The PDK used here is ASAP7 with modified .lib files: the timing, capacitance and power values were changed, while the .lef, .gds and wire RC files are unchanged. All results below are for the modified .lib, and differ from what the original PDK gives.

File: src/rtl/nbit_serial_tx.sv
// Parallel-in, serial-out framed transmitter: start bit 0, N data bits LSB
// first, stop bit 1, each held for CLKS_PER_BIT clocks behind a valid/ready load.
module nbit_serial_tx #(
    parameter int N            = 8,
    parameter int CLKS_PER_BIT = 4
) (
    input  logic         clk,
    input  logic         rst,
    input  logic [N-1:0] data_in,
    input  logic         load_valid,
    output logic         load_ready,
    output logic         ser_out,
    output logic         busy,
    output logic         done
);

    localparam int CW = (CLKS_PER_BIT > 1) ? $clog2(CLKS_PER_BIT) : 1;
    localparam int IW = (N > 1) ? $clog2(N) : 1;
    localparam logic [CW-1:0] CNT_LAST = CW'(CLKS_PER_BIT - 1);
    localparam logic [IW-1:0] IDX_LAST = IW'(N - 1);

    typedef enum logic [1:0] {
        S_IDLE,
        S_START,
        S_DATA,
        S_STOP
    } state_t;

    state_t        r_state;
    state_t        w_state_nx;
    logic [CW-1:0] r_cnt;
    logic [CW-1:0] w_cnt_nx;
    logic [IW-1:0] r_idx;
    logic [IW-1:0] w_idx_nx;
    logic [N-1:0]  r_shift;
    logic [N-1:0]  w_shift_nx;
    logic          r_ser;
    logic          r_busy;
    logic          r_done;
    logic          w_ser_nx;
    logic          w_done_nx;
    logic          w_bit_end;
    logic          w_load;

    assign w_bit_end  = (r_cnt == CNT_LAST);
    assign load_ready = (r_state == S_IDLE) && !rst;
    assign w_load     = load_valid && load_ready;
    assign ser_out    = r_ser;
    assign busy       = r_busy;
    assign done       = r_done;

    always_comb begin
        w_state_nx = r_state;
        w_cnt_nx   = r_cnt;
        w_idx_nx   = r_idx;
        w_shift_nx = r_shift;
        w_done_nx  = 1'b0;
        unique case (r_state)
            S_IDLE: begin
                if (w_load) begin
                    w_shift_nx = data_in;
                    w_cnt_nx   = '0;
                    w_idx_nx   = '0;
                    w_state_nx = S_START;
                end
            end
            S_START: begin
                if (w_bit_end) begin
                    w_cnt_nx   = '0;
                    w_idx_nx   = '0;
                    w_state_nx = S_DATA;
                end else begin
                    w_cnt_nx = r_cnt + 1'b1;
                end
            end
            S_DATA: begin
                if (w_bit_end) begin
                    w_cnt_nx   = '0;
                    w_shift_nx = r_shift >> 1;
                    if (r_idx == IDX_LAST) begin
                        w_state_nx = S_STOP;
                    end else begin
                        w_idx_nx = r_idx + 1'b1;
                    end
                end else begin
                    w_cnt_nx = r_cnt + 1'b1;
                end
            end
            S_STOP: begin
                if (w_bit_end) begin
                    w_cnt_nx   = '0;
                    w_done_nx  = 1'b1;
                    w_state_nx = S_IDLE;
                end else begin
                    w_cnt_nx = r_cnt + 1'b1;
                end
            end
            default: w_state_nx = S_IDLE;
        endcase
    end

    // Line level is registered from the upcoming state so it changes with the state.
    always_comb begin
        w_ser_nx = 1'b1;
        unique case (w_state_nx)
            S_START: w_ser_nx = 1'b0;
            S_DATA:  w_ser_nx = w_shift_nx[0];
            default: w_ser_nx = 1'b1;
        endcase
    end

    always_ff @(posedge clk) begin
        if (rst) begin
            r_state <= S_IDLE;
            r_cnt   <= '0;
            r_idx   <= '0;
            r_shift <= '0;
            r_ser   <= 1'b1;
            r_busy  <= 1'b0;
            r_done  <= 1'b0;
        end else begin
            r_state <= w_state_nx;
            r_cnt   <= w_cnt_nx;
            r_idx   <= w_idx_nx;
            r_shift <= w_shift_nx;
            r_ser   <= w_ser_nx;
            r_busy  <= (w_state_nx != S_IDLE);
            r_done  <= w_done_nx;
        end
    end

endmodule

File: config.mk
export PLATFORM = asap7
export DESIGN_NAME = nbit_serial_tx
export DESIGN_NICKNAME = d
export VERILOG_FILES = /design/src/rtl/nbit_serial_tx.sv
export SDC_FILE = /design/constraint.sdc
export NUM_CORES = 1
export LEC_CHECK = 0
export BC_NLDM_LIB_FILES = /design/modified/asap7sc7p5t_AO_RVT_FF_nldm_211120.lib /design/modified/asap7sc7p5t_INVBUF_RVT_FF_nldm_220122.lib /design/modified/asap7sc7p5t_OA_RVT_FF_nldm_211120.lib /design/modified/asap7sc7p5t_SIMPLE_RVT_FF_nldm_211120.lib /design/modified/asap7sc7p5t_SEQ_RVT_FF_nldm_220123.lib
export BUFFER_PORTS_ARGS = -buffer_cell BUFx2_ASAP7_75t_R
export CAP_MARGIN = 20
export CORE_MARGIN = 1
export CORE_UTILIZATION = 45
export CORNER = BC
export DETAILED_ROUTE_END_ITERATION = 8
export HOLD_SLACK_MARGIN = 10.0
export PLACE_DENSITY = 0.69
export RECOVER_POWER = 100
export SLEW_MARGIN = 20
export SYNTH_ARGS = -nofsm -noshare
export SYNTH_HDL_FRONTEND = slang
export SYNTH_SLANG_ARGS = --single-unit
File: constraint.sdc
# times in ps, capacitances in fF
create_clock -name clk -period 260 [get_ports clk]
set_input_delay 0 -clock clk [delete_from_list [all_inputs] [get_ports clk]]
set_output_delay 0 -clock clk [all_outputs]
set_load 0.5 [all_outputs]
File: asap7_excerpts/config.mk
# From asap7/config.mk (excerpt)
# A value set with ?= is a default, which the design's own settings replace.
export DONT_USE_CELLS          = *x1p*_ASAP7* *xp*_ASAP7*
export DONT_USE_CELLS          += SDF* ICG*
export IO_PLACER_H             ?= M4
export IO_PLACER_V             ?= M5
export MIN_ROUTING_LAYER       ?= M2
export MIN_CLK_ROUTING_LAYER   ?= M4
export MAX_ROUTING_LAYER       ?= M7
File: asap7_excerpts/tech.lef
# From asap7/lef/asap7_tech_1x_201209.lef (excerpt)
LAYER M2
  TYPE ROUTING ;
  DIRECTION HORIZONTAL ;
  WIDTH 0.018 ;
  PITCH 0.045 0.036 ;
END M2
LAYER M3
  TYPE ROUTING ;
  DIRECTION VERTICAL ;
  PITCH 0.036 ;
  WIDTH 0.018 ;
END M3
LAYER M4
  TYPE ROUTING ;
  DIRECTION HORIZONTAL ;
  PITCH 0.048 ;
  WIDTH 0.024 ;
END M4
LAYER M5
  TYPE ROUTING ;
  DIRECTION VERTICAL ;
  PITCH 0.048 ;
  WIDTH 0.024 ;
END M5
LAYER M6
  TYPE ROUTING ;
  DIRECTION HORIZONTAL ;
  PITCH 0.064 ;
  WIDTH 0.032 ;
END M6
LAYER M7
  TYPE ROUTING ;
  DIRECTION VERTICAL ;
  PITCH 0.064 ;
  WIDTH 0.032 ;
  TYPE ROUTING ;
  DIRECTION VERTICAL ;
END M7
# From asap7/lef/asap7sc7p5t_28_R_1x_220121a.lef (excerpt)
SITE asap7sc7p5t
  CLASS CORE ;
  SIZE 0.054 BY 0.270 ;
END asap7sc7p5t
File: asap7_excerpts/setRC.tcl
# From asap7/setRC.tcl (excerpt)
# kohm/um and fF/um, for estimates until the routed wires are extracted.
set_layer_rc -layer M2 -resistance 4.62311E-02 -capacitance 1.84542E-01
set_layer_rc -layer M3 -resistance 3.63251E-02 -capacitance 1.53955E-01
set_layer_rc -layer M4 -resistance 2.03083E-02 -capacitance 1.89434E-01
set_layer_rc -layer M5 -resistance 1.93005E-02 -capacitance 1.71593E-01
set_layer_rc -layer M6 -resistance 1.18619E-02 -capacitance 1.76146E-01
set_layer_rc -layer M7 -resistance 1.25311E-02 -capacitance 1.47030E-01
set_wire_rc -signal -resistance 3.23151E-02 -capacitance 1.73323E-01
set_wire_rc -clock -resistance 5.13971E-02 -capacitance 1.44549E-01
File: asap7_excerpts/modified/cells.lib
/* Modified .lib (not the original ASAP7 values) */
/* Excerpt of the modified library that the flow read. It holds, for a selection of cell families,
   the type with the most total area after synthesis (run 1). Some cells of the worst setup path
   after synthesis (run 1) are included. Some of that path's arcs have their delay table, with only
   the index points near the path's slews and loads. Where several tables fit an arc's edges, the
   slowest sets its delay; tables that set no delay on this path are left out. The other tables are
   samples, cut to their first index points. Units and nominal conditions, the same in each file,
   are given once. Other cells, attributes and tables are omitted. */
/* /design/modified/asap7sc7p5t_AO_RVT_FF_nldm_211120.lib (modified) */
library (asap7sc7p5t_AO_RVT_FF_nldm_211120) {
  delay_model : table_lookup;
  capacitive_load_unit (1,ff);
  leakage_power_unit : "1pW";
  time_unit : "1ps";
  voltage_unit : "1V";
  nom_voltage : 0.77;
  lu_table_template (delay_template_7x7_x1) {
    variable_1 : input_net_transition;
    variable_2 : total_output_net_capacitance;
  }
  power_lut_template (power_template_7x7_x1) {
    variable_1 : input_transition_time;
    variable_2 : total_output_net_capacitance;
  }
  cell (AO221x1_ASAP7_75t_R) {
    area : 0.1458;
    pin (Y) {
      direction : output;
      function : "(A1 * A2) + (B1 * B2) + (C)";
      timing () {
        related_pin : "B2";
        timing_sense : positive_unate;
        timing_type : combinational;
        when : "(A1 * !A2 * B1 * !C)";
        cell_rise (delay_template_7x7_x1) {
          index_1 ("10, 20");
          index_2 ("0.72, 1.44, 2.88");
          values ( \
            "26.6643, 30.5885, 37.3209", \
            "29.3151, 33.2162, 40.0014" \
          );
        }
      }
    }
    pin (A1) {
      direction : input;
      capacitance : 0.43525;
    }
    pin (A2) {
      direction : input;
      capacitance : 0.406876;
    }
    pin (B1) {
      direction : input;
      capacitance : 0.473461;
    }
    pin (B2) {
      direction : input;
      capacitance : 0.446196;
    }
    pin (C) {
      direction : input;
      capacitance : 0.443562;
    }
  }
  cell (AO32x1_ASAP7_75t_R) {
    area : 0.11664;
    leakage_power () {
      value : 59.166;
    }
    pin (Y) {
      direction : output;
      function : "(A1 * A2 * A3) + (B1 * B2)";
      timing () {
        related_pin : "B1";
        timing_sense : positive_unate;
        timing_type : combinational;
        when : "(A1 * A2 * !A3 * B2)";
        cell_rise (delay_template_7x7_x1) {
          index_1 ("5, 10, 20");
          index_2 ("0.72, 1.44, 2.88");
          values ( \
            "25.4177, 29.6156, 36.6235", \
            "27.668, 31.8572, 38.8722", \
            "31.6973, 35.879, 42.8885" \
          );
        }
      }
      internal_power () {
        related_pin : "B2";
        when : "(!A1 * !A2 * !A3 * B1)";
        rise_power (power_template_7x7_x1) {
          index_1 ("5, 10, 20");
          index_2 ("0.72, 1.44, 2.88");
          values ( \
            "0.210806, 0.218475, 0.227177", \
            "0.204807, 0.21194, 0.220576", \
            "0.198939, 0.201539, 0.211357" \
          );
        }
      }
    }
    pin (A1) {
      direction : input;
      capacitance : 0.461424;
    }
    pin (A2) {
      direction : input;
      capacitance : 0.389882;
    }
    pin (A3) {
      direction : input;
      capacitance : 0.429482;
    }
    pin (B1) {
      direction : input;
      capacitance : 0.403304;
    }
    pin (B2) {
      direction : input;
      capacitance : 0.367764;
    }
  }
}
/* /design/modified/asap7sc7p5t_INVBUF_RVT_FF_nldm_220122.lib (modified) */
library (asap7sc7p5t_INVBUF_RVT_FF_nldm_211120) {
  lu_table_template (delay_template_7x7_x1) {
    variable_1 : input_net_transition;
    variable_2 : total_output_net_capacitance;
  }
  cell (BUFx6f_ASAP7_75t_R) {
    area : 0.1458;
    leakage_power () {
      value : 289.632;
    }
    pin (Y) {
      direction : output;
      function : "A";
      timing () {
        related_pin : "A";
        timing_sense : positive_unate;
        timing_type : combinational;
        cell_rise (delay_template_7x7_x1) {
          index_1 ("20, 40");
          index_2 ("5.76, 11.52, 23.04");
          values ( \
            "22.9501, 26.8983, 34.223", \
            "27.7036, 31.7508, 39.0729" \
          );
        }
      }
    }
    pin (A) {
      direction : input;
      capacitance : 1.67978;
    }
  }
  cell (INVx1_ASAP7_75t_R) {
    area : 0.04374;
    leakage_power () {
      value : 25.7668;
    }
    pin (Y) {
      direction : output;
      function : "!A";
      timing () {
        related_pin : "A";
        timing_sense : negative_unate;
        timing_type : combinational;
        cell_rise (delay_template_7x7_x1) {
          index_1 ("5, 10, 20");
          index_2 ("0.72, 1.44");
          values ( \
            "8.64874, 11.9373", \
            "11.11, 14.7376", \
            "14.5931, 19.4117" \
          );
        }
      }
    }
    pin (A) {
      direction : input;
      capacitance : 0.799948;
    }
  }
}
/* /design/modified/asap7sc7p5t_OA_RVT_FF_nldm_211120.lib (modified) */
library (asap7sc7p5t_OA_RVT_FF_nldm_211120) {
  lu_table_template (delay_template_7x7_x1) {
    variable_1 : input_net_transition;
    variable_2 : total_output_net_capacitance;
  }
  power_lut_template (power_template_7x7_x1) {
    variable_1 : input_transition_time;
    variable_2 : total_output_net_capacitance;
  }
  cell (OA21x2_ASAP7_75t_R) {
    area : 0.10206;
    leakage_power () {
      value : 71.0358;
    }
    pin (Y) {
      direction : output;
      function : "(A1 * B) + (A2 * B)";
      timing () {
        related_pin : "A1";
        timing_sense : positive_unate;
        timing_type : combinational;
        cell_rise (delay_template_7x7_x1) {
          index_1 ("5, 10");
          index_2 ("1.44, 2.88");
          values ( \
            "22.2499, 25.85", \
            "24.329, 27.9298" \
          );
        }
      }
      internal_power () {
        related_pin : "B";
        when : "(!A1 * A2)";
        rise_power (power_template_7x7_x1) {
          index_1 ("5, 10, 20");
          index_2 ("1.44, 2.88");
          values ( \
            "0.203412, 0.212825", \
            "0.197885, 0.206673", \
            "0.193429, 0.199718" \
          );
        }
      }
    }
    pin (A1) {
      direction : input;
      capacitance : 0.655458;
    }
    pin (A2) {
      direction : input;
      capacitance : 0.687399;
    }
    pin (B) {
      direction : input;
      capacitance : 0.6745;
    }
  }
}
/* /design/modified/asap7sc7p5t_SIMPLE_RVT_FF_nldm_211120.lib (modified) */
library (asap7sc7p5t_SIMPLE_RVT_FF_nldm_250407) {
  lu_table_template (delay_template_7x7) {
    variable_1 : input_net_transition;
    variable_2 : total_output_net_capacitance;
  }
  cell (AND3x1_ASAP7_75t_R) {
    area : 0.08748;
    cell_leakage_power : 56.7444;
    leakage_power () {
      value : 56.7444;
    }
    pin (Y) {
      direction : output;
      function : "(A * B * C)";
      timing () {
        related_pin : "A";
        timing_sense : positive_unate;
        timing_type : combinational;
        cell_rise (delay_template_7x7) {
          index_1 ("5, 10");
          index_2 ("0.72, 1.44, 2.88");
          values ( \
            "15.5534, 18.0812, 22.3976", \
            "16.7933, 19.3071, 23.6168" \
          );
        }
      }
    }
    pin (A) {
      direction : input;
      capacitance : 0.653322;
    }
    pin (B) {
      direction : input;
      capacitance : 0.612447;
    }
    pin (C) {
      direction : input;
      capacitance : 0.645417;
    }
  }
  cell (NAND2x1_ASAP7_75t_R) {
    area : 0.08748;
    cell_leakage_power : 60.6089;
    leakage_power () {
      value : 60.6089;
    }
    pin (Y) {
      direction : output;
      function : "(!A) + (!B)";
    }
    pin (A) {
      direction : input;
      capacitance : 1.26241;
    }
    pin (B) {
      direction : input;
      capacitance : 1.26424;
    }
  }
  cell (NAND2x2_ASAP7_75t_R) {
    area : 0.1458;
    pin (Y) {
      direction : output;
      function : "(!A) + (!B)";
      timing () {
        related_pin : "A";
        timing_sense : negative_unate;
        timing_type : combinational;
        cell_rise (delay_template_7x7) {
          index_1 ("40, 80");
          index_2 ("5.76, 11.52");
          values ( \
            "42.518, 57.3141", \
            "57.4539, 76.8409" \
          );
        }
      }
    }
    pin (A) {
      direction : input;
      capacitance : 2.45594;
    }
    pin (B) {
      direction : input;
      capacitance : 2.59946;
    }
  }
  cell (NOR2x1_ASAP7_75t_R) {
    area : 0.08748;
    cell_leakage_power : 34.4047;
    leakage_power () {
      value : 34.4047;
    }
    pin (Y) {
      direction : output;
      function : "(!A * !B)";
      timing () {
        related_pin : "A";
        timing_sense : negative_unate;
        timing_type : combinational;
        cell_rise (delay_template_7x7) {
          index_1 ("5, 10, 20");
          index_2 ("0.72, 1.44, 2.88");
          values ( \
            "12.5619, 16.0593, 22.8999", \
            "14.8183, 18.4274, 25.3021", \
            "17.7253, 22.0283, 29.6672" \
          );
        }
      }
    }
    pin (A) {
      direction : input;
      capacitance : 0.947813;
    }
    pin (B) {
      direction : input;
      capacitance : 0.960645;
    }
  }
  cell (OR3x1_ASAP7_75t_R) {
    area : 0.08748;
    pin (Y) {
      direction : output;
      function : "(A) + (B) + (C)";
      timing () {
        related_pin : "C";
        timing_sense : positive_unate;
        timing_type : combinational;
        cell_rise (delay_template_7x7) {
          index_1 ("40, 80");
          index_2 ("1.44, 2.88");
          values ( \
            "32.6806, 39.1612", \
            "39.0451, 45.5613" \
          );
        }
      }
    }
    pin (A) {
      direction : input;
      capacitance : 0.614473;
    }
    pin (B) {
      direction : input;
      capacitance : 0.576396;
    }
    pin (C) {
      direction : input;
      capacitance : 0.607492;
    }
  }
  cell (OR4x1_ASAP7_75t_R) {
    area : 0.10206;
    cell_leakage_power : 65.5585;
    leakage_power () {
      value : 65.5585;
    }
    pin (Y) {
      direction : output;
      function : "(A) + (B) + (C) + (D)";
    }
    pin (A) {
      direction : input;
      capacitance : 0.617514;
    }
    pin (B) {
      direction : input;
      capacitance : 0.576826;
    }
    pin (C) {
      direction : input;
      capacitance : 0.575594;
    }
    pin (D) {
      direction : input;
      capacitance : 0.592616;
    }
  }
}
/* /design/modified/asap7sc7p5t_SEQ_RVT_FF_nldm_220123.lib (modified) */
library (asap7sc7p5t_SEQ_RVT_FF_nldm_220123) {
  lu_table_template (delay_template_7x7) {
    variable_1 : input_net_transition;
    variable_2 : total_output_net_capacitance;
  }
  power_lut_template (passive_power_template_7x1) {
    variable_1 : input_transition_time;
  }
  cell (DFFHQNx1_ASAP7_75t_R) {
    area : 0.2916;
    leakage_power () {
      value : 156.726;
    }
    pin (QN) {
      direction : output;
      function : "IQN";
      timing () {
        related_pin : "CLK";
        timing_sense : non_unate;
        timing_type : rising_edge;
        cell_fall (delay_template_7x7) {
          index_1 ("5, 10");
          index_2 ("2.88, 5.76, 11.52");
          values ( \
            "56.5291, 68.5787, 88.6762", \
            "58.6092, 70.6574, 90.735" \
          );
        }
      }
    }
    pin (CLK) {
      direction : input;
      capacitance : 0.443708;
      internal_power () {
        when : "(!D * !QN)";
        fall_power (passive_power_template_7x1) {
          index_1 ("5, 10");
          values ( \
            "1.07301, 1.06435" \
          );
        }
      }
    }
    pin (D) {
      direction : input;
      capacitance : 0.528147;
    }
    ff (IQN,IQNN) {
      clocked_on : "CLK";
      next_state : "!D";
    }
  }
}
Results with the modified .lib:
; ---- Cells and area after synthesis (run 1), for the excerpt's cell types
[synth_cell_usage]
columns = cell, n, area_um2
row1 = DFFHQNx1, 18, 5.249
row2 = AO32x1, 8, 0.933
row3 = OA21x2, 8, 0.816
row4 = AND3x1, 9, 0.787
row5 = INVx1, 17, 0.744
row6 = NOR2x1, 5, 0.437
row7 = OR4x1, 3, 0.306
row8 = BUFx6f, 2, 0.292
row9 = NAND2x1, 3, 0.262
row10 = OR3x1, 2, 0.175
row11 = AO221x1, 1, 0.146
row12 = NAND2x2, 1, 0.146
row13 = types not in the excerpt (19), 34, 4.010
row14 = all cells, 111, 14.303

; ---- Cell delays on the worst setup path before layout (run 1)
; OpenSTA, ideal clock, no wires.
[synth_launch]
path_kind = reg2reg
launch_clk_at_ps = 0.0
[synth_path_arcs]
columns = cell, arc, edge_in_out, input_slew_ps, fanout, load_cap_fF, arc_delay_ps
row1 = DFFHQNx1, CLK->QN, rise->fall, 0.0, 8, 7.11, 71.2
row2 = NAND2x2, A->Y, fall->rise, 60.4, 8, 6.86, 53.4
row3 = OR3x1, C->Y, rise->rise, 63.0, 1, 1.68, 37.4
row4 = BUFx6f, A->Y, rise->rise, 21.7, 9, 6.75, 24.0
row5 = AO221x1, B2->Y, rise->rise, 14.2, 1, 0.40, 26.0
row6 = AO32x1, B1->Y, rise->rise, 13.0, 1, 0.87, 29.8
row7 = BUFx3, A->Y, rise->rise, 16.6, 1, 0.53, 18.7
[synth_capture]
arrival_ps = 260.6
required_time_ps = 239.5
path_slack_ps = -21.1

Results with the modified .lib:
==> results of run 1 <==
==> registers in the layout, indices dropped and copies added (netlist names) <==
name	count
done	1
r_cnt	2
ser_out	1
r_state	2
busy	1
r_shift	8
r_idx	3
==> layout by cell type, fill, tap and decap left out <==
| cell | n |
|---|---|
| AND2x2 | 2 |
| BUFx3 | 7 |
| OA21x2 | 8 |
| AOI211x1 | 1 |
| AO221x1 | 1 |
| AO21x1 | 5 |
| AO211x2 | 1 |
| OR4x1 | 3 |
| INVx1 | 17 |
| OR3x1 | 2 |
| OAI21x1 | 3 |
| NAND2x1 | 4 |
| AO32x1 | 8 |
| AND4x1 | 1 |
| AND3x1 | 9 |
| OR3x4 | 1 |
| DFFHQNx1 | 16 |
| NAND3x1 | 1 |
| AOI21x1 | 5 |
| BUFx2 | 34 |
| OA211x2 | 1 |
| INVx5 | 1 |
| NOR2x2 | 1 |
| OA31x2 | 1 |
| NOR2x1 | 5 |
| NOR3x1 | 2 |
| BUFx6f | 1 |
| AND4x2 | 1 |
| DFFHQNx2 | 2 |
| OA33x2 | 1 |
==> layer usage <==
layer / vias to the layer above / wire [microns]
M1: 459 / -
M2: 555 / 104
M3: 52 / 111
M4: 12 / 14
M5: 0 / 10
M6: 0 / 0
M7: - / 0
==> logic make-up (layout without fill, tap and decap cells) <==
family,Yosys count,in the layout
flops,18,18
simple gates,32,32
compound gates,35,35
buf+inv,26,60
==> power breakdown <==
part / switching [mW] / internal (mW)
clock: 0.0300 / 0.0231
combinational: 0.0187 / 0.0241
sequential: 0.00238 / 0.161
total: 0.0511 / 0.208
==> synth_stat cells <==
cell | number | area [sq um]
DFFHQNx1 | 18 | 5.25
INVx1 | 17 | 0.744
AND3x1 | 9 | 0.787
AO32x1 | 8 | 0.933
OA21x2 | 8 | 0.816
AO21x1 | 5 | 0.437
AOI21x1 | 5 | 0.583
NOR2x1 | 5 | 0.437
BUFx2 | 3 | 0.219
NAND2x1 | 3 | 0.262
OAI21x1 | 3 | 0.350
OR4x1 | 3 | 0.306
AND2x2 | 2 | 0.175
BUFx3 | 2 | 0.175
BUFx6f | 2 | 0.292
NOR3x1 | 2 | 0.321
OR3x1 | 2 | 0.175
AND4x1 | 1 | 0.102
AND4x2 | 1 | 0.117
AO211x2 | 1 | 0.233
AO221x1 | 1 | 0.146
AOI211x1 | 1 | 0.175
BUFx4 | 1 | 0.102
INVx5 | 1 | 0.102
NAND2x2 | 1 | 0.146
NAND3x1 | 1 | 0.160
NOR2x2 | 1 | 0.146
OA211x2 | 1 | 0.117
OA31x2 | 1 | 0.219
OA33x2 | 1 | 0.146
OR3x4 | 1 | 0.131
==> worst max-delay path: stages, from the launching register on <==
cell and delay (ps):
DFFHQNx1 60, BUFx6f 28, NAND2x1 19, BUFx3 33
NAND2x1 27, AO221x1 36, AO32x1 29
==> timing repair <==
action | 4_1_cts | 5_1_grt
gates resized for setup | 0 | 1
endpoints found under the setup margin | 0 | 2
hold buffers | 14 | 0
hold endpoints to repair | 16 | 0
==> how the worst max path moves through the flow <==
stage / depth (start not counted) / startpoint / end / slack (ps)
global route: 6 / r_state[0] / r_idx[1] / 4
finish: 6 / r_state[0] / r_idx[1] / 11
detailed placement: 4 / r_cnt[0] / ser_out / 6
CTS: 5 / r_cnt[0] / busy / 6
global placement: 4 / r_cnt[0] / ser_out / 12
floorplan: 6 / r_state[1] / r_idx[1] / -9
==> final cells by class <==
class / count / area [sq um] / share of cell area
sequential: 18 / 5.28 / 0.295
multi-input combinational: 67 / 7.36 / 0.412
clock buffer: 4 / 0.292 / 0.0163
inverter: 18 / 0.846 / 0.0473
timing repair buffer: 38 / 2.95 / 0.165
tap: 40 / 1.17 / 0.0652
==> stage by stage <==
stage | std cells | setup TNS, ps | instance area, sq um | total power [mW]
3_5_place_dp | 167 | 0 | 16.7 | 0.207
2_1_floorplan | 111 | -9.31 | 14.3 | 0.197
4_1_cts | 185 | 0 | 18.0 | 0.260
5_1_grt | 185 | 0 | 17.9 | 0.265
3_3_place_gp | 167 | 0 | 16.7 | 0.207
6_report | 185 | 0 | 17.9 | 0.259
==> summary.txt, run 1 <==
Worst hold path
  • Hold wc startpoint: data_in[5]
  • Hold depth: 4
  • Worst Hold Class: in2reg
  • Endpoint, Worst Hold: r_shift[5]

Worst setup path
  • Worst Path Max Fanout: 11
  • Arrival @ worst endpoint: 282 ps
  • Worst reg-to-reg path cell count: 6
  • Worst R2R End: r_idx[1]
  • Launch point of the worst reg-to-reg path: r_state[0]
  • Worst setup EP type: register
  • Required @ worst endpoint: 293 ps
  • Critical path startpoint category: register
  • Worst R2R Setup Slack: 11 ps
  • Critical path type: reg2reg

Global routing
  • GRT Util Overall: 0.0550
  • Vias in the first global route: 1054
  • First-pass GRT wire length: 426 microns
  • Grt peak-use layer: M2
  • M2 GRT Util: 0.128
  • GR Util M3: 0.106
  • M4 global-route usage: 0.0120
  • Pin count of the biggest net entering global routing: 12
  • Overflow after GRT: 0

Logic synthesis
  • Fraction of the mapped netlist area in compound gates: 0.291
  • Post-Synthesis Cells: 111
  • Post-Syn Nets: 122
  • Register area share after synthesis: 0.367
  • Synthesized-area fraction occupied by adder cells: 0
  • Synth Register Bits: 18
  • XOR/XNOR Fraction of Synth Area: 0
  • Fraction of the mapped netlist area in simple logic gates: 0.228
  • Post-Syn Area per Cell: 0.129 sq um
  • Yosys warns: 1
  • Netlist Area Pre-Place: 14.3 sq um
  • Largest family of logic cells by synthesized area: compound AO/OA/AOI/OAI gates
  • Post-synth cell types: 31

Clock tree
  • Worst-skew pair later-pin latency: 46 ps
  • Clock-pin slew on the worst setup and hold paths: 28 ps
  • Clock buffer depth: 2
  • Root Driver: BUFx2
  • CTS sink count: 18
  • CTS tree: built
  • Inserted Clock Buffers: 3
  • Postcts setup bufs: 0
  • Htree depth: 1

Finish
  • Fillers: 163
  • Fin nets: 157
  • Ant. Diodes: 0
  • Share of cells above drive strength 1: 0.428
  • Final core utilization: 0.596
  • Area Growth Syn to Fin: 25.1%

Floorplan
  • Rows: 20
  • Die height: 7.64 microns
  • I/O pin total: 15
  • Initial Utilization: 0.476
  • Die Footprint: 58.3 sq um
  • Die W: 7.64 microns
  • Core area: 30.0 sq um

Timing
  • Clock skew: 3.53 ps
  • F_max: 4020 MHz
  • Final period util: 0.956
  • RSZ-0062 raised after global routing: false
  • Final Hold Viols: 0
  • Worst setup margin: 11.3 ps
  • Rel. slew slack: 0.823
  • Hold_ws: 10.4 ps
  • Fin crit period: 249 ps
  • Slew Viols, Final: 0
  • Final setup vio count: 0
  • Actual slew at the worst max-slew pin: 56.6 ps

Detailed routing
  • Final wirelength: 240 microns
  • Initial DRC count: 39
  • Final antenna-violating net count: 0
  • Wirelength per Cell: 1.30 microns
  • Drt pass-1 iters: 2
  • Vias: 1078
  • Drc violations: 0
  • Vias per cell: 5.83

Place
  • Post-Place Setup Slack: 6.43 ps
  • HPWL Detailed: 181 microns
  • Placer Congestion: 0.461
  • PortBufs: 14

Power and ir drop
  • PD cells: 14500 mW/mm^2
  • Max VDD drop: 0.00777 V
  • Leakage Power: 9.91 nW

Outcome
  • Status: finished clean

Job
  • Max-Cap Viols: 0
No activity file was read; power rests on OpenSTA's default activity.
==> run 2, diff against run 1 <==
--- a/config.mk
+++ b/config.mk
@@ -5,6 +5,7 @@
 export SDC_FILE = /design/constraint.sdc
 export NUM_CORES = 1
 export LEC_CHECK = 0
+export ABC_AREA = 1
 export BC_NLDM_LIB_FILES = /design/modified/asap7sc7p5t_AO_RVT_FF_nldm_211120.lib /design/modified/asap7sc7p5t_INVBUF_RVT_FF_nldm_220122.lib /design/modified/asap7sc7p5t_OA_RVT_FF_nldm_211120.lib /design/modified/asap7sc7p5t_SIMPLE_RVT_FF_nldm_211120.lib /design/modified/asap7sc7p5t_SEQ_RVT_FF_nldm_220123.lib
 export BUFFER_PORTS_ARGS = -buffer_cell BUFx2_ASAP7_75t_R
 export CAP_MARGIN = 20
Results with the modified .lib:
==> run 2 against run 1 <==
Net effect:
- largest cell class unchanged
- via count rose by 2.1%
- largest power group unchanged
- power rose by 6.5%
- hold slack improved by 6.9 ps
- global-route usage rose by 0.25 points
- synthesized cell count rose by 12%
- sequential share of layout area fell by 1.9 points
- highest routed layer unchanged
- non-clock buffer count rose by 1
==> summary.txt, run 2 <==
Finish
  • Fillers: 196 (was 163)
  • Most common cell after layout, fill and taps aside: BUFx2 (unchanged)
  • Ant. Diodes: 0 (unchanged)
  • Area of the multi-input gates: 8.11 sq um (was 7.36 sq um)
  • Share of cells above drive strength 1: 0.411 (was 0.428)
  • Fin nets: 175 (was 157)
  • FF/Latch Area: 5.25 sq um (was 5.28 sq um)
  • Final core utilization: 0.585 (was 0.596)
  • Leading cell types in the layout, fill and taps excluded: 39 x BUFx2, 24 x INVx1, 18 x DFFHQNx1, 16 x AND2x2, 15 x OAI21x1 (was 34 x BUFx2, 17 x INVx1, 16 x DFFHQNx1, 9 x AND3x1)
  • Largest registers: r_shift: 8 flops, r_idx: 3 flops (unchanged)
  • Max reg flops: 8 (unchanged)
  • Reg with most FFs: r_shift (unchanged)
  • Area Growth Syn to Fin: 25.7% (was 25.1%)

Logic synthesis
  • Commonest cells in the netlist: 23 x INVx1, 18 x DFFHQNx1, 16 x AND2x2 (was 18 x DFFHQNx1, 17 x INVx1, 9 x AND3x1)
  • Area leader, netlist: DFFHQNx1 (unchanged)
  • Netlist Area Pre-Place: 15.1 sq um (was 14.3 sq um)
  • Count leader, synth: INVx1 (was DFFHQNx1)
  • Post-Syn Area per Cell: 0.122 sq um (was 0.129 sq um)
  • Register area share after synthesis: 0.347 (was 0.367)
  • Yosys warns: 1 (unchanged)
  • Primary FF master, synth: DFFHQNx1 (unchanged)
  • Post-Synthesis Cells: 124 (was 111)
  • Post-Syn Nets: 135 (was 122)
  • Post-synth cell types: 22 (was 31)
  • Top cell type's share of synthesized area: 0.347 (was 0.367)
  • FFs w/ async S/R, synth: 0 (unchanged)
  • Synth Register Bits: 18 (unchanged)
  • Largest cells by area after synthesis: DFFHQNx1 35%, OAI21x1 12%, AND2x2 9.3%, AOI21x1 7.7%, INVx1 6.7% (was DFFHQNx1 37%, AO32x1 6.5%, OA21x2 5.7%, AND3x1 5.5%, INVx1 5.2%)

Worst setup path
  • Arrival @ worst endpoint: 283 ps (was 282 ps)
  • Required @ worst endpoint: 299 ps (was 293 ps)
  • Worst Path Max Fanout: 5 (was 11)
  • Worst setup EP type: register (unchanged)
  • Critical path startpoint category: register (unchanged)
  • Critical path type: reg2reg (unchanged)

Power and ir drop
  • Max VDD drop: 0.00675 V (was 0.00777 V)
  • PD cells: 14500 mW/mm^2 (about the same)
  • Leakage Power: 10.5 nW (was 9.91 nW)
  • Overall Power: 276 uW (was 259 uW)

Global routing
  • M2 GRT Util: 0.119 (was 0.128)
  • First-pass GRT wire length: 450 microns (was 426 microns)
  • GR Util M3: 0.122 (was 0.106)
  • Overflow after GRT: 0 (unchanged)
  • Vias in the first global route: 1195 (was 1054)
  • M4 global-route usage: 0.0161 (was 0.0120)
  • Grt peak-use layer: M3 (was M2)
  • Pin count of the biggest net entering global routing: 13 (was 12)
  • GRT Util Overall: 0.0575 (was 0.0550)

Detailed routing
  • Initial DRC count: 34 (was 39)
  • Drt pass-1 iters: 2 (unchanged)
  • Final antenna-violating net count: 0 (unchanged)
  • Vias: 1101 (was 1078)
  • Wirelength per Cell: 1.20 microns (was 1.30 microns)
  • Final wirelength: 246 microns (was 240 microns)
  • Drc violations: 0 (unchanged)
  • Vias per cell: 5.37 (was 5.83)

Clock tree
  • Clock-pin slew on the worst setup and hold paths: 28 ps (about the same)
  • CTS tree: built (unchanged)
  • Worst-skew pair later-pin latency: 45 ps (was 46 ps)
  • CTS sink count: 18 (unchanged)
  • Inserted Clock Buffers: 3 (unchanged)
  • # resized after CTS: 0 (unchanged)
  • Htree depth: 1 (unchanged)
  • Root Driver: BUFx2 (unchanged)
  • Clock buffer depth: 2 (unchanged)

Job
  • Max-Cap Viols: 0 (unchanged)

Timing
  • Final period util: 0.939 (was 0.956)
  • Rel. slew slack: 0.790 (was 0.823)
  • Clock skew: 2.89 ps (was 3.53 ps)
  • Worst setup margin: 16.0 ps (was 11.3 ps)
  • Slew Viols, Final: 0 (unchanged)
  • F_max: 4100 MHz (was 4020 MHz)
  • RSZ-0062 raised after global routing: false (unchanged)
  • Final Hold Viols: 0 (unchanged)
  • Final setup vio count: 0 (unchanged)
  • Actual slew at the worst max-slew pin: 67.3 ps (was 56.6 ps)
  • Setup TNS: 0 ps (unchanged)
  • Fin crit period: 244 ps (was 249 ps)

Place
  • HPWL Detailed: 195 microns (was 181 microns)
  • Post-Place Setup Slack: 12.5 ps (was 6.43 ps)
  • PortBufs: 14 (unchanged)
  • Placer Congestion: 0.460 (was 0.461)

Outcome
  • Status: finished clean (unchanged)

Worst hold path
  • Worst Hold Class: in2reg (unchanged)

Floorplan
  • Die height: 7.79 microns (was 7.64 microns)
  • I/O pin total: 15 (unchanged)
  • Die Footprint: 60.7 sq um (was 58.3 sq um)
  • Die W: 7.79 microns (was 7.64 microns)
  • Rows: 21 (was 20)
  • Core area: 32.5 sq um (was 30.0 sq um)
  • Initial Utilization: 0.465 (was 0.476)
## run 2: cell count changes after synthesis, sizes merged, moves of 4 or more
cell	previous run	this run
INV	18	26
AND2	2	17
OA21	8	1
BUF	8	4
AOI21	5	10
OAI21	3	15
AO32	8	0
AOI22	0	6
## run 2: layout make-up
class / instances / share of cell area
Clock buffer: 4 / 0.0177
Inverter: 26 / 0.0622
Multi-Input combinational cell: 76 / 0.427
Sequential cell: 18 / 0.276
Tap cell: 42 / 0.0645
Timing Repair Buffer: 39 / 0.152
## run 2: report_power, final
part	switching, mW	leakage, nW	internal, mW	total [mW]
combinational	0.0235	7.18	0.0262	0.0496
clock	0.0308	0.253	0.0304	0.0613
sequential	0.00378	3.04	0.161	0.165
## run 2: path summary, 6_finish.rpt
kind              startpoint    endpoint  slack [ps]  cells past startpoint
hold reg to reg   r_shift[6]  r_shift[6]          64                      2
hold / removal    data_in[6]  r_shift[6]          17                      6
setup reg to reg    r_cnt[1]    r_idx[0]          16                      6
setup / recovery    r_cnt[1]    r_idx[0]          16                      6
## run 2: repair_timing
| action | CTS | global route |
|---|---|---|
| endpoints found under the setup margin | 0 | 0 |
| setup buffers | 0 | 0 |
| hold endpoints to repair | 16 | 0 |
| hold buffers | 21 | 0 |
## run 2: logic make-up after synthesis
group | count (synthesis) | synth area share
XOR/XNOR | 1 | 0.0106
buffers and inverters | 30 | 0.116
flip-flops | 18 | 0.347
AO/OA/AOI/OAI | 36 | 0.283
AND/OR/NAND/NOR | 39 | 0.243
## run 2: metrics by stage
step,hold slack (ps),cells,area [sq um]
floorplan,14.8,124,15.1
global placement,33.5,180,17.1
detailed placement,34.3,180,17.1
CTS,15.8,205,19.0
global route,16.7,205,19.0
finish,17.3,205,19.0
## run 2: metal layers
layer  routed length (microns)  up-vias
M7                           0        -
M6                           0        0
M5                          12        0
M4                          11       14
M3                         125       30
M2                          97      585
M1                           -      472
## run 2: worst max-delay path: stages, from the launching register on
cell and delay (ps):
DFFHQNx1 73, NOR2x1 52, NAND2x1 41, OAI21x1 21
AND2x2 21, AOI21x1 13, AND2x2 16
==> run 3, diff against run 2 <==
--- a/config.mk
+++ b/config.mk
@@ -7,7 +7,7 @@
 export LEC_CHECK = 0
 export ABC_AREA = 1
 export BC_NLDM_LIB_FILES = /design/modified/asap7sc7p5t_AO_RVT_FF_nldm_211120.lib /design/modified/asap7sc7p5t_INVBUF_RVT_FF_nldm_220122.lib /design/modified/asap7sc7p5t_OA_RVT_FF_nldm_211120.lib /design/modified/asap7sc7p5t_SIMPLE_RVT_FF_nldm_211120.lib /design/modified/asap7sc7p5t_SEQ_RVT_FF_nldm_220123.lib
-export BUFFER_PORTS_ARGS = -buffer_cell BUFx2_ASAP7_75t_R
+export BUFFER_PORTS_ARGS = -buffer_cell BUFx3_ASAP7_75t_R
 export CAP_MARGIN = 20
 export CORE_MARGIN = 1
 export CORE_UTILIZATION = 45
@@ -16,6 +16,8 @@
 export HOLD_SLACK_MARGIN = 10.0
 export PLACE_DENSITY = 0.69
 export RECOVER_POWER = 100
+export SETUP_SLACK_MARGIN = 20.0
+export SKIP_LAST_GASP = 1
 export SLEW_MARGIN = 20
 export SYNTH_ARGS = -nofsm -noshare
 export SYNTH_HDL_FRONTEND = slang
Results with the modified .lib:
==> run 3 against run 2 <==
Net effect:
- non-clock buffer count down 1
- sequential power about the same
- cell area is 0.54% higher
- critical path depth rose by 1
- clock power shrank 25%
- final cell count down 0.98%
- clock-buffer cell count down 1
- largest power group unchanged
==> summary.txt, run 3 (synthesis gave the netlist of run 2 again) <==
Outcome
  • Status: finished clean (unchanged)

Floorplan
  • I/O pin total: 15 (unchanged)
  • Initial Utilization: 0.465 (unchanged)
  • Die Footprint: 60.7 sq um (unchanged)
  • Die W: 7.79 microns (unchanged)
  • Die height: 7.79 microns (unchanged)
  • Core area: 32.5 sq um (unchanged)
  • Rows: 21 (unchanged)

Timing
  • Setup TNS: 0 ps (unchanged)
  • Final period util: 0.914 (was 0.939)
  • Final setup vio count: 0 (unchanged)
  • Fin crit period: 238 ps (was 244 ps)
  • F_max: 4210 MHz (was 4100 MHz)
  • Worst setup margin: 22.4 ps (was 16.0 ps)
  • Rel. slew slack: 0.813 (was 0.790)
  • Actual slew at the worst max-slew pin: 59.9 ps (was 67.3 ps)
  • Slew Viols, Final: 0 (unchanged)
  • RSZ-0062 raised after global routing: false (unchanged)
  • Final Hold Viols: 0 (unchanged)
  • Clock skew: 2.81 ps (was 2.89 ps)

Detailed routing
  • Final wirelength: 254 microns (was 246 microns)
  • Vias: 1080 (was 1101)
  • Vias per cell: 5.32 (was 5.37)
  • Drt pass-1 iters: 2 (unchanged)
  • Wirelength per Cell: 1.25 microns (was 1.20 microns)
  • Final antenna-violating net count: 0 (unchanged)
  • Drc violations: 0 (unchanged)
  • Initial DRC count: 28 (was 34)

Finish
  • FF/Latch Area: 5.26 sq um (was 5.25 sq um)
  • Ant. Diodes: 0 (unchanged)
  • Fillers: 177 (was 196)
  • Final Non-Filler Cells: 203 (was 205)
  • Area Growth Syn to Fin: 26.4% (was 25.7%)
  • Area of the multi-input gates: 8.16 sq um (was 8.11 sq um)
  • Most common cell after layout, fill and taps aside: BUFx2 (unchanged)
  • Reg with most FFs: r_shift (unchanged)
  • Leading cell types in the layout, fill and taps excluded: 24 x BUFx2, 23 x INVx1, 17 x DFFHQNx1, 17 x BUFx3, 16 x AND2x2 (was 39 x BUFx2, 24 x INVx1, 18 x DFFHQNx1, 16 x AND2x2, 15 x OAI21x1)
  • Largest registers: r_shift: 8 flops, r_idx: 3 flops (unchanged)
  • Share of cells above drive strength 1: 0.422 (was 0.411)
  • Max reg flops: 8 (unchanged)
  • Fin nets: 174 (was 175)

Worst setup path
  • Critical path type: reg2reg (unchanged)
  • Critical path startpoint category: register (unchanged)
  • CP max stage delay: 76 ps (was 73 ps)
  • Arrival @ worst endpoint: 276 ps (was 283 ps)
  • Required @ worst endpoint: 298 ps (was 299 ps)
  • Worst setup EP type: register (unchanged)
  • Slowest cell on the critical path: DFFHQNx1 (unchanged)
  • Cell breakdown of the critical path: AND2x2 -> OAI21x1 -> BUFx2 -> AOI21x1 -> INVx1 -> AOI21x1 -> BUFx2 (was NOR2x1 -> NAND2x1 -> OAI21x1 -> AND2x2 -> AOI21x1 -> AND2x2)
  • Worst Path Max Fanout: 7 (was 5)
  • Worst R2R Setup Slack: 22 ps (was 16 ps)

Place
  • HPWL Detailed: 190 microns (was 195 microns)
  • PortBufs: 14 (unchanged)
  • Post-Place Setup Slack: 14.5 ps (was 12.5 ps)
  • Placer Congestion: 0.480 (was 0.460)
  • Dpl cells: 180 (unchanged)

Clock tree
  • CTS tree: built (unchanged)
  • Htree depth: 1 (unchanged)
  • Root Driver: BUFx2 (unchanged)
  • CTS sink count: 18 (unchanged)
  • Inserted Clock Buffers: 3 (unchanged)
  • Clock-pin slew on the worst setup and hold paths: 26 ps (was 28 ps)
  • Worst-skew pair later-pin latency: 45 ps (about the same)
  • Clock buffer depth: 2 (unchanged)
  • Postcts setup bufs: 0 (unchanged)

Global routing
  • Vias in the first global route: 1105 (was 1195)
  • Overflow after GRT: 0 (unchanged)
  • Pin count of the biggest net entering global routing: 13 (unchanged)
  • First-pass GRT wire length: 453 microns (was 450 microns)
  • GRT Util Overall: 0.0593 (was 0.0575)

Power and ir drop
  • Clk network pwr share: 0.175 (was 0.222)
  • Switching part of the total power: 0.215 (was 0.211)
  • Reg power frac: 0.627 (was 0.598)
  • PD cells: 13800 mW/mm^2 (was 14500 mW/mm^2)
  • Overall Power: 264 uW (was 276 uW)
  • Net Sw Power: 56.6 uW (was 58.1 uW)
  • Max VDD drop: 0.00626 V (was 0.00675 V)
  • Internal: 207 uW (was 218 uW)
  • Leakage Power: 10.6 nW (was 10.5 nW)
  • Comb pwr share: 0.198 (was 0.180)

Worst hold path
  • Worst Hold Class: in2reg (unchanged)

Job
  • Max-Cap Viols: 0 (unchanged)
-- run 3: timing repair --
action,4_1_cts,5_1_grt
gates resized for setup,1,1
hold buffers,20,0
hold endpoints to repair,17,0
endpoints found under the setup margin,2,4
-- run 3: worst max-delay path, delay by kind of cell (launching register included) --
family,cells,cell delay [ps]
buffers and inverters,3,71
AND/OR/NAND/NOR,1,32
AO/OA/AOI/OAI,3,50
flip-flops,1,76
-- run 3: layout make-up --
class	count	share of cell area
inverters	26	0.0626
repair buffers	38	0.158
multi-input cells	76	0.428
well taps	42	0.0642
flip-flops and latches	18	0.276
clock buffers	3	0.0115
-- run 3: power by group through the flow --
stage	registers (mW)	logic, mW	clock network, mW
final	0.165	0.0523	0.0462
after global routing	0.166	0.0546	0.0507
after CTS	0.165	0.0526	0.0471
after detailed placement	0.171	0.0450	0
after global placement	0.171	0.0447	0
after floorplan	0.171	0.0359	0
-- run 3: path summary, 6_finish.rpt --
path              start    endpoint  cells after the start
max          r_state[0]  r_shift[0]                      7
min          data_in[3]  r_shift[3]                      6
max reg2reg  r_state[0]  r_shift[0]                      7
min reg2reg  r_shift[6]  r_shift[6]                      2
-- run 3: metrics by stage --
stage,cell area (sq um),hold WS (ps),util
finish,19.1,16.8,0.588
global route,19.1,15.9,0.588
CTS,19.1,16.2,0.589
detailed placement,17.4,26.5,0.536
global placement,17.4,26.2,0.536
floorplan,15.2,14.8,-
-- run 3: routing by layer --
layer / wire length [microns] / track usage
M7: 0 / 0
M6: 0 / 0
M5: 12 / 0.0254
M4: 10 / 0.0140
M3: 129 / 0.122
M2: 102 / 0.128
